## config.mk

```make
export PLATFORM = ihp-sg13g2
export DESIGN_NAME = uart_tx_buffer
export DESIGN_NICKNAME = d
export VERILOG_FILES = /design/src/rtl/uart_tx_buffer.sv
export SDC_FILE = /design/constraint.sdc
export NUM_CORES = 1
export LEC_CHECK = 0
export ABC_AREA = 1
export BUFFER_PORTS_ARGS = -buffer_cell sg13g2_buf_2
export CAP_MARGIN = 30
export CORE_MARGIN = 20
export CORE_UTILIZATION = 65
export CTS_CLUSTER_SIZE = 4
export DETAILED_ROUTE_END_ITERATION = 12
export PLACE_DENSITY = 0.87
export RECOVER_POWER = 25
export SYNTH_ARGS = -nofsm -noshare
export SYNTH_HDL_FRONTEND = slang
export SYNTH_SLANG_ARGS = --single-unit
```

## constraint.sdc

```tcl
create_clock -name clock -period 2.2 [get_ports clock]
set_input_delay 0.22 -clock clock [delete_from_list [all_inputs] [get_ports clock]]
set_output_delay 0.22 -clock clock [all_outputs]
set_load 0.02 [all_outputs]
```

## src/rtl/uart_tx_buffer.sv

```systemverilog
// Byte FIFO feeding a UART transmitter: queues bytes from the producer and
// issues one send pulse per byte, pacing on the transmitter's busy line.
module uart_tx_buffer #(
    parameter int DEPTH      = 16,
    parameter int ADDR_WIDTH = 4
) (
    input  logic                  clock,
    input  logic                  reset,
    input  logic [7:0]            wr_data,
    input  logic                  wr_en,
    output logic                  full,
    output logic                  empty,
    output logic [ADDR_WIDTH:0]   count,
    output logic                  overflow,
    input  logic                  clear_overflow,
    output logic [7:0]            tx_data,
    output logic                  tx_send,
    input  logic                  tx_busy
);

    localparam logic [1:0] S_IDLE      = 2'd0;
    localparam logic [1:0] S_SEND      = 2'd1;
    localparam logic [1:0] S_WAIT_ACK  = 2'd2;
    localparam logic [1:0] S_WAIT_DONE = 2'd3;

    localparam logic [ADDR_WIDTH:0] CNT_FULL = (ADDR_WIDTH + 1)'(DEPTH);

    logic [7:0]            mem_q [DEPTH];
    logic [1:0]            state_q, state_d;
    logic [ADDR_WIDTH-1:0] rd_ptr_q, rd_ptr_d;
    logic [ADDR_WIDTH-1:0] wr_ptr_q, wr_ptr_d;
    logic [ADDR_WIDTH:0]   count_q, count_d;
    logic                  overflow_q, overflow_d;
    logic [7:0]            tx_data_q, tx_data_d;
    logic                  wr_accept;
    logic                  pop;

    assign full     = (count_q == CNT_FULL);
    assign empty    = (count_q == '0);
    assign count    = count_q;
    assign overflow = overflow_q;
    assign tx_data  = tx_data_q;
    assign tx_send  = (state_q == S_SEND);

    assign wr_accept = wr_en && !full;
    assign pop       = (state_q == S_IDLE) && !empty && !tx_busy;

    always_comb begin
        state_d    = state_q;
        rd_ptr_d   = rd_ptr_q;
        wr_ptr_d   = wr_ptr_q;
        count_d    = count_q;
        overflow_d = overflow_q;
        tx_data_d  = tx_data_q;

        if (wr_accept) begin
            wr_ptr_d = wr_ptr_q + 1'b1;
        end
        if (pop) begin
            rd_ptr_d  = rd_ptr_q + 1'b1;
            tx_data_d = mem_q[rd_ptr_q];
        end

        unique case ({wr_accept, pop})
            2'b10:   count_d = count_q + 1'b1;
            2'b01:   count_d = count_q - 1'b1;
            default: count_d = count_q;
        endcase

        // Clear beats a simultaneous dropped write.
        if (clear_overflow) begin
            overflow_d = 1'b0;
        end else if (wr_en && full) begin
            overflow_d = 1'b1;
        end

        unique case (state_q)
            S_IDLE:      if (pop) state_d = S_SEND;
            S_SEND:      state_d = S_WAIT_ACK;
            S_WAIT_ACK:  if (tx_busy) state_d = S_WAIT_DONE;
            S_WAIT_DONE: if (!tx_busy) state_d = S_IDLE;
            default:     state_d = S_IDLE;
        endcase
    end

    always_ff @(posedge clock or negedge reset) begin
        if (!reset) begin
            state_q    <= S_IDLE;
            rd_ptr_q   <= '0;
            wr_ptr_q   <= '0;
            count_q    <= '0;
            overflow_q <= 1'b0;
            tx_data_q  <= 8'h00;
        end else begin
            state_q    <= state_d;
            rd_ptr_q   <= rd_ptr_d;
            wr_ptr_q   <= wr_ptr_d;
            count_q    <= count_d;
            overflow_q <= overflow_d;
            tx_data_q  <= tx_data_d;
        end
    end

    // Storage needs no reset; stale entries are never read past count.
    always_ff @(posedge clock) begin
        if (wr_accept) begin
            mem_q[wr_ptr_q] <= wr_data;
        end
    end

endmodule

```

Word-level counts from Yosys, hierarchy flattened
Memories as Yosys holds them, arrays and structs flattened. A register that Yosys moved wholly into a read port is not among the register bits.
Cells that the tools add are included.
Word-level totals
  bits of input ports: 13
  memories: 1
  memory bits (writable): 128
  logic and storage cells: 41
  register bits after elaboration: 16
Cells by class
  equality and inequality tests: 9
  reduce and logical (&&, ||, !) cells: 13
  multiplexer cells: 9
  $add $sub $neg: 4
Memories
  mem_q: words 16, width 8, rd ports 1, clocked after Yosys merged registers in 1, wr ports 1, RTL line 28  | logic [7:0] mem_q [DEPTH];
Operator list (count)
  $pmux 5 s2: 1
  $add 4x1->4 const B: 2
  $pmux 2 s4: 1
  $eq 2x2->1 const B: 3
  $mux 2: 3
  $ne 2x2->1 const B: 3
  $add 5x1->5 const B: 1
  $eq 5x5->1 const B: 1
  $logic_not 5->1: 1
  $sub 5x1->5 const B: 1
  $eq 2x1->1 const B: 2
  $logic_and 1x1->1: 4
  $logic_not 1->1: 4
  $mux 1: 4
  $reduce_bool 2->1: 2
  $reduce_and 3->1: 1
  $logic_not 2->1: 1

Longest topological paths before layout
Gate-level depths: netlist of the first run.
  depth after elaboration: 6
  depth in mapped cells: 13
  gate-level depth less buffers: 12

Worst setup path after synthesis of the first run
OpenSTA, ideal clock, no wires.
  path kind: register to register
  from: register count_q[0] (netlist: count[0])
  to: register count_q[4] (netlist: count[4])
  data required time: 2082 ps
  period minus slack after synthesis: 1286 ps
  data arrival time: 1168 ps
  path buffers: 1
  path slack: 914 ps
  stages on the path, launching flop included: 14
  cells stage by stage: dfrbpq_1 nor2_2 nand2_1 nor2b_2 nor2b_2 buf_8 nand2_2 nand2_2 a21oi_2 nand2b_2 nand2_2 nand2_1 nand2_1 nand2_2
Between the ends
  word-level cells in the longest chain between the ends: 6
  elaborated cells on any way between the ends: 13
RTL lines
  start, declared: RTL line 32  | logic [ADDR_WIDTH:0] count_q, count_d;
  start signal, assigned: RTL line 98  | count_q <= count_d;
  $logic_not 5->1 (*): RTL line 39  | assign empty = (count_q == '0);
  net empty: RTL line 12  | output logic empty,
  $logic_not 1->1 (*): RTL line 46  | assign pop = (state_q == S_IDLE) && !empty && !tx_busy;
  $logic_and 1x1->1 (*) (2 in series): RTL line 46
  $eq 2x1->1 / $eq 2x2->1 (equally long branches): RTL line 64  | unique case ({wr_accept, pop})
  $pmux 5 s2 / $reduce_bool 2->1 (equally long branches)
The timed path passes the listed nets; every way through them passes the cells marked *.
A chain may end at the register's enable or synchronous reset.

Worst setup path in the final report of the first run
  from: register count_q[0] (netlist: count[0])
  to: memory mem_q[15][0]
Between the ends
  word-level cells in the longest chain between the ends: 5
RTL lines
  $eq 5x5->1: RTL line 38  | assign full = (count_q == CNT_FULL);
  $logic_not 1->1: RTL line 45  | assign wr_accept = wr_en && !full;
  $logic_and 1x1->1: RTL line 45
  $mux 1: RTL line 106  | if (wr_accept) begin
  $mux 1 (implied by the code): RTL line 107  | mem_q[wr_ptr_q] <= wr_data;
  end, declared: RTL line 28
No other way between the ends.

==> results of run 1 <==
==> repair_timing <==
item / 4_1_cts / 5_1_grt
gates resized for setup: 0 / 0
hold endpoints to repair: 1 / 0
hold buffers: 1 / 0
==> through the flow <==
stage	cells	power, uW
6_report	1016	12000
5_1_grt	1016	12500
4_1_cts	1016	11900
3_5_place_dp	958	8720
3_3_place_gp	958	8530
2_1_floorplan	906	7790
==> power groups by stage <==
stage                     combinational (uW)  clock, uW  sequential (uW)
after floorplan                         1890          0             5900
after global placement                  2470          0             6060
after detailed placement                2620          0             6090
after CTS                               2730       3130             6080
after global routing                    3060       3260             6170
final                                   2770       3130             6090
==> kinds of logic (layout without fill, tap and decap cells) <==
group,after synthesis,count (layout)
DFF,152,152
and+or+nand+nor,249,249
other,1,128
AOI/OAI and AO/OA,259,259
xor gates and xnor gates,7,7
buffers and inverters,111,221
==> cell type report <==
type / instances / area (um2) / share of cell area
clock buffer: 49 / 1500 / 0.0963
clock inverter: 8 / 43.5 / 0.00279
inverter: 59 / 336 / 0.0215
multi-input combinational: 515 / 4570 / 0.292
sequential: 152 / 7450 / 0.477
tie: 128 / 929 / 0.0595
timing repair buffer: 105 / 795 / 0.0509
==> cells in the final DEF, fill, tap and decap left out, types with 9 or more instances in the layout <==
cell | Yosys | final
dfrbpq_1 | 152 | 152
buf_16 | 0 | 16
buf_2 | 20 | 13
tiehi | 1 | 128
a21oi_1 | 87 | 87
nand2_1 | 122 | 122
buf_1 | 23 | 91
inv_1 | 53 | 61
o21ai_1 | 141 | 141
nor2_2 | 10 | 9
a22oi_1 | 19 | 19
nor2_1 | 46 | 47
buf_8 | 9 | 33
nand3_1 | 36 | 36
nand2_2 | 14 | 14
==> metal layers <==
metal	GRT usage	share of wire	vias to the layer above
Metal4	0.00998	0.092	12
Metal3	0.183	0.43	414
Metal1	-	-	3074
Metal5	0	0.0027	-
Metal2	0.304	0.47	2977
==> state kept, by name, summed over array words and instances, names as in the netlist <==
| signal | flops |
|---|---|
| wr_ptr_q | 4 |
| overflow | 1 |
| count | 5 |
| rd_ptr_q | 4 |
| tx_data | 8 |
| state_q | 2 |
| mem_q | 128 |
==> worst paths after layout <==
| kind | start | endpoint | slack [ps] |
|---|---|---|---|
| min in group asynchronous | reset | overflow | 160 |
| hold / removal | wr_data[3] | mem_q[12][3] | 40 |
| setup reg to reg | count[0] | mem_q[15][0] | 410 |
| hold reg to reg | overflow | overflow | 280 |
| max in group asynchronous | reset | tx_data[6] | 1530 |
| setup / recovery | count[0] | mem_q[15][0] | 410 |
==> tightest hold or removal path: cells and delay by family <==
kind / cells / cell delay [ps]
compound gates: 1 / 40
buf+inv: 1 / 70
simple gates: 1 / 40
==> run_results.csv, run 1 <==
group,metric,value,unit
critical_path,cpMaxStageDelayCell,"dfrbpq_1",
logic_synthesis,ys_seq_elements,152,
grt,grt_pass1_wl,44800,um
floorplan,start_util,0.675,
route,metal2_length,13800,um
critical_path,crit_cells,10,
pwr,p_int,8620,uW
logic_synthesis,synth_top_cell_by_area,"dfrbpq_1",
floorplan,die_w,181,um
route,vias_per_cell,6.38,
grt,grt-ovfl-total,0,
critical_path,max_stage_delay,260,ps
cts,clkLatencyLatePin,370,ps
cts,cts_tree,"done",
route,wl,29100,um
cts,cts-root-buf,"buf_8",
critical_path,worstPathCellList,"nor2_1 > nand3_1 > nand2_2 > nor2_2 > inv_1 > nor2_2 > buf_1 > buf_1 > nor2_1 > a21oi_1",
floorplan,ios,30,
pwr,seq_power_share,0.508,
floorplan,dieArea,32800,um2
pwr,leakagePower,0.340,uW
sta,drv_fanout,1,
sta,max_slew.worst_pin.slew,331,ps
outcome,outcome,"finished, violations left",
sta,hold_violations,0,
sta,min_period,1790,ps
flow_run,max_cap_violations,0,
logic_synthesis,synth_area,12900,um2
sta,whs,42.6,ps
cts,path_clk_slew,30,ps
sta,maxSlewHeadroom,0.868,
grt,antenna_found_initial,0,
floorplan,std_cell_rows,36,
place,dpl.hpwl,21200,um
critical_path,critPathKind,"reg2reg",
sta,maxSlewViolCount,0,
layout,drive_gt1_frac,0.0965,
critical_path,cp-end-kind,"flop",
place,io_buffers,29,
grt,grt_use_total,0.120,
sta,min_period_over_period,0.815,
floorplan,taps,0,
critical_path,startpoint_type,"flop",
route,wl_metal3,12600,um
cts,htree_levels,5,
logic_synthesis,muxShareOfSynthArea,0,
route,firstDrtPassIters,5,
route,via_count,6477,
cts,clock_sinks,152,
logic_synthesis,synth.most_common_cell,"dfrbpq_1",
route,drtIter0Drc,601,
logic_synthesis,synth_comb_area_leader,"compound AO/OA/AOI/OAI gates",
critical_path,critPathRequiredTime,2440,ps
logic_synthesis,ys_warn_count,1,
layout,postLayoutCellArea,15600,um2
layout,syn_to_final_growth,20.9,%
logic_synthesis,synth.distinct_cells,27,
layout,fill_cells,695,
pwr,ir_drop,23.8,mV
logic_synthesis,postSynthCellCount,779,
cts,clock_path_buffers,3,
min_path,hold_depth,3,
sta,fin_tns_setup,0,ps
outcome,violations,"fanout limit",
critical_path,cp_num_buf_inv,3,
place,place_ws,545,ps
critical_path,cp_max_fo,8,
sta,rsz0062_at_grt,"false",
grt,grt_start_max_net_pins,17,
place,placed_area,14100,um2
critical_path,worstRegToRegCells,10,
sta,setup_ws,406,ps
pwr,pwr-share-clk,0.261,
logic_synthesis,synth_area_leaders,"dfrbpq_1, o21ai_1, nand2_1",
logic_synthesis,synth_compound_area_frac,0.188,
logic_synthesis,synth_simple_gate_area_frac,0.158,
cts,cts_setup_buffers,0,
logic_synthesis,syn_avg_cell_area,16.6,um2
route,drc,0,
critical_path,arrival,2030,ps
route,metal4RoutedLength,2670,um
floorplan,core_area,19100,um2
sta,fin_skew,6.37,ps
logic_synthesis,synthFlopType,"dfrbpq_1",
grt,grt_pass1_vias,6308,
route,wl_per_cell,28.6,um
place,gp_congestion,0.535,
layout,fin_util,0.816,
pwr,p_sw_frac,0.281,
logic_synthesis,ys_seq_area_frac,0.576,
route,route.antenna.remaining_nets,0,
pwr,switchingPower,3370,uW
critical_path,path_delay_family,"simple AND/OR/NAND/NOR gates",
logic_synthesis,synth_common_cells,"dfrbpq_1, o21ai_1, nand2_1",
pwr,powerDensity,768,nW/um2
layout,nets,1023,
logic_synthesis,synth_xor_xnor_area_share,0.00786,
floorplan,die_h,181,um
sta,fmax,557,MHz
layout,n_antenna_cell,0,
cts,cts_made_buffers,49,
sta,setup_viol,0,
min_path,hold_class,"in2reg",
logic_synthesis,synth_top_area_share,0.576,
pwr,power_frac_comb,0.231,
Power figures use the tool's default switching activity.
==> run 2: changes to the inputs <==
- CORE_UTILIZATION: 65 -> 60
- PLACE_DENSITY: 0.87 -> 0.81
- clock period: 2.2 -> 1.8 ns (I/O delays scaled with it)
==> run 2 against run 1 <==
- the flow still finishes with violations (fanout limit)
- worst hold slack lost 16 ps
- sequential cell count unchanged
- global-route usage down 1.2 points
- sequential power up 21%
- count of clock-buffer cells in the layout unchanged
- combinational power up 22%
- critical endpoint is now count[4]
==> run_results.csv, run 2 (same netlist as run 1, synthesis figures left out) <==
group,metric,value,unit
layout,layout_common_cells,"dfrbpq_1, o21ai_1, tiehi",
sta,maxSlewViolCount,0,
outcome,violations,"fanout limit",
sta,setup_ws,247,ps
route,wl_metal3,11200,um
min_path,min_from,"wr_data[4]",
critical_path,max_stage_delay,230,ps
critical_path,rr_startpoint,"count[0]",
route,wl_per_cell,26.8,um
layout,n_antenna_cell,0,
place,place_ws,319,ps
layout,multiInputGateArea,4560,um2
floorplan,core_area,21000,um2
sta,max_slew.worst_pin.slew,365,ps
layout,syn_to_final_growth,21.7,%
critical_path,critPathKind,"reg2reg",
grt,grt-ovfl-total,0,
grt,antenna_found_initial,0,
floorplan,start_util,0.615,
floorplan,taps,0,
cts,clock_path_buffers,3,
sta,maxSlewHeadroom,0.854,
grt,grt_pass1_wl,42700,um
floorplan,die_w,187,um
critical_path,critPathRequiredTime,2050,ps
route,via_count,6344,
cts,cts_resized,0,
layout,instances_no_fill,1025,
sta,setup_viol,0,
cts,cts-root-buf,"buf_8",
sta,rsz0062_at_grt,"false",
route,metal4RoutedLength,2090,um
place,io_buffers,29,
critical_path,arrival,1810,ps
critical_path,cpMaxStageDelayCell,"dfrbpq_1",
layout,layout_commonest_cell,"dfrbpq_1",
critical_path,cp_num_buf_inv,1,
layout,largest_reg_flops,128,
critical_path,cp-startpoint,"count[0]",
sta,fin_skew,10.4,ps
floorplan,die_h,187,um
grt,grt_start_max_net_pins,17,
outcome,outcome,"finished, violations left",
layout,regArea,7450,um2
critical_path,cp_common_cell,"nand2_2",
cts,clock_sinks,152,
place,dpl.hpwl,20500,um
layout,nets,1032,
critical_path,worstPathCellList,"nor2_1 > nand3_1 > nand2_2 > buf_1 > nand2_2 > xnor2_1 > nor3_2 > nor2b_2 > nand2_1 > nand2_1 > nand2_2",
cts,cts_made_buffers,49,
floorplan,ios,30,
grt,grt_pass1_vias,6201,
pwr,powerDensity,925,nW/um2
floorplan,dieArea,34900,um2
critical_path,cp-end-kind,"flop",
route,firstDrtPassIters,4,
sta,hold_violations,0,
route,metal2_length,14200,um
grt,grt_use_total,0.109,
cts,clkLatencyLatePin,370,ps
layout,regMostFlops,"mem_q",
sta,fmax,644,MHz
sta,min_period_over_period,0.863,
route,route.antenna.remaining_nets,0,
critical_path,rrSetupSlack,250,ps
critical_path,path_delay_family,"simple AND/OR/NAND/NOR gates",
sta,min_period,1550,ps
critical_path,startpoint_type,"flop",
place,dp.cells,963,
layout,drive_gt1_frac,0.0966,
place,gp_congestion,0.484,
cts,cts_setup_buffers,0,
cts,cts_tree,"done",
flow_run,max_cap_violations,0,
route,drc,0,
cts,path_clk_slew,30,ps
sta,fin_tns_setup,0,ps
sta,drv_fanout,1,
floorplan,std_cell_rows,38,
pwr,leakagePower,0.442,uW
min_path,hold_class,"in2reg",
critical_path,cp_max_fo,7,
route,wl,27500,um
pwr,ir_drop,18.4,mV
cts,htree_levels,5,
route,drtIter0Drc,416,
layout,fill_cells,898,
route,vias_per_cell,6.19,
[run 2: cell types whose count changed in the layout (fill, tap and decap cells not counted), sizes merged]
cell / change
buf: +5
dlygate4sd3: +4
[run 2: metal layers]
layer | up-vias | global-route usage | share of wire
Metal5 | - | 0 | 0.0015
Metal4 | 3 | 0.0126 | 0.076
Metal3 | 278 | 0.157 | 0.41
Metal2 | 2964 | 0.282 | 0.52
Metal1 | 3099 | - | -
[run 2: final cells by class]
type | count | share of cell area
flip-flops and latches | 152 | 0.473
multi-input cells | 515 | 0.290
clock buffers | 49 | 0.0956
tie cells | 128 | 0.0590
repair buffers | 114 | 0.0582
inverters | 59 | 0.0213
clock inverters | 8 | 0.00277
[run 2: final timing paths]
path / end / cells past startpoint
max: count[4] / 11
max in group asynchronous: tx_data[5] / 3
min in group asynchronous: state_q[1] / 1
min reg2reg: mem_q[5][6] / 2
max reg2reg: count[4] / 11
min: mem_q[4][4] / 3
[run 2: metrics by stage]
stage               hold WS, ps  area [um2]  total power (uW)  utilization
global route               11.7       15700             15200        0.748
CTS                        9.82       15800             14500        0.750
finish                     26.8       15700             14500        0.748
detailed placement          282       14200             10700        0.673
floorplan                   236       13800              9520            -
global placement            273       14200             10500        0.673
[run 2: power by group]
part	switching (uW)	internal (uW)
logic	2220	1160
registers	612	6750
clock network	1160	2650
total	3990	10600
[run 2: what timing repair did]
item	4_1_cts	5_1_grt
hold buffers	4	1
setup endpoints to repair	0	0
hold endpoints to repair	4	1
[run 2: worst min-delay path, cell delays in order]
cell and delay, ps:
buf_2 90, nand2_1 50, o21ai_1 40
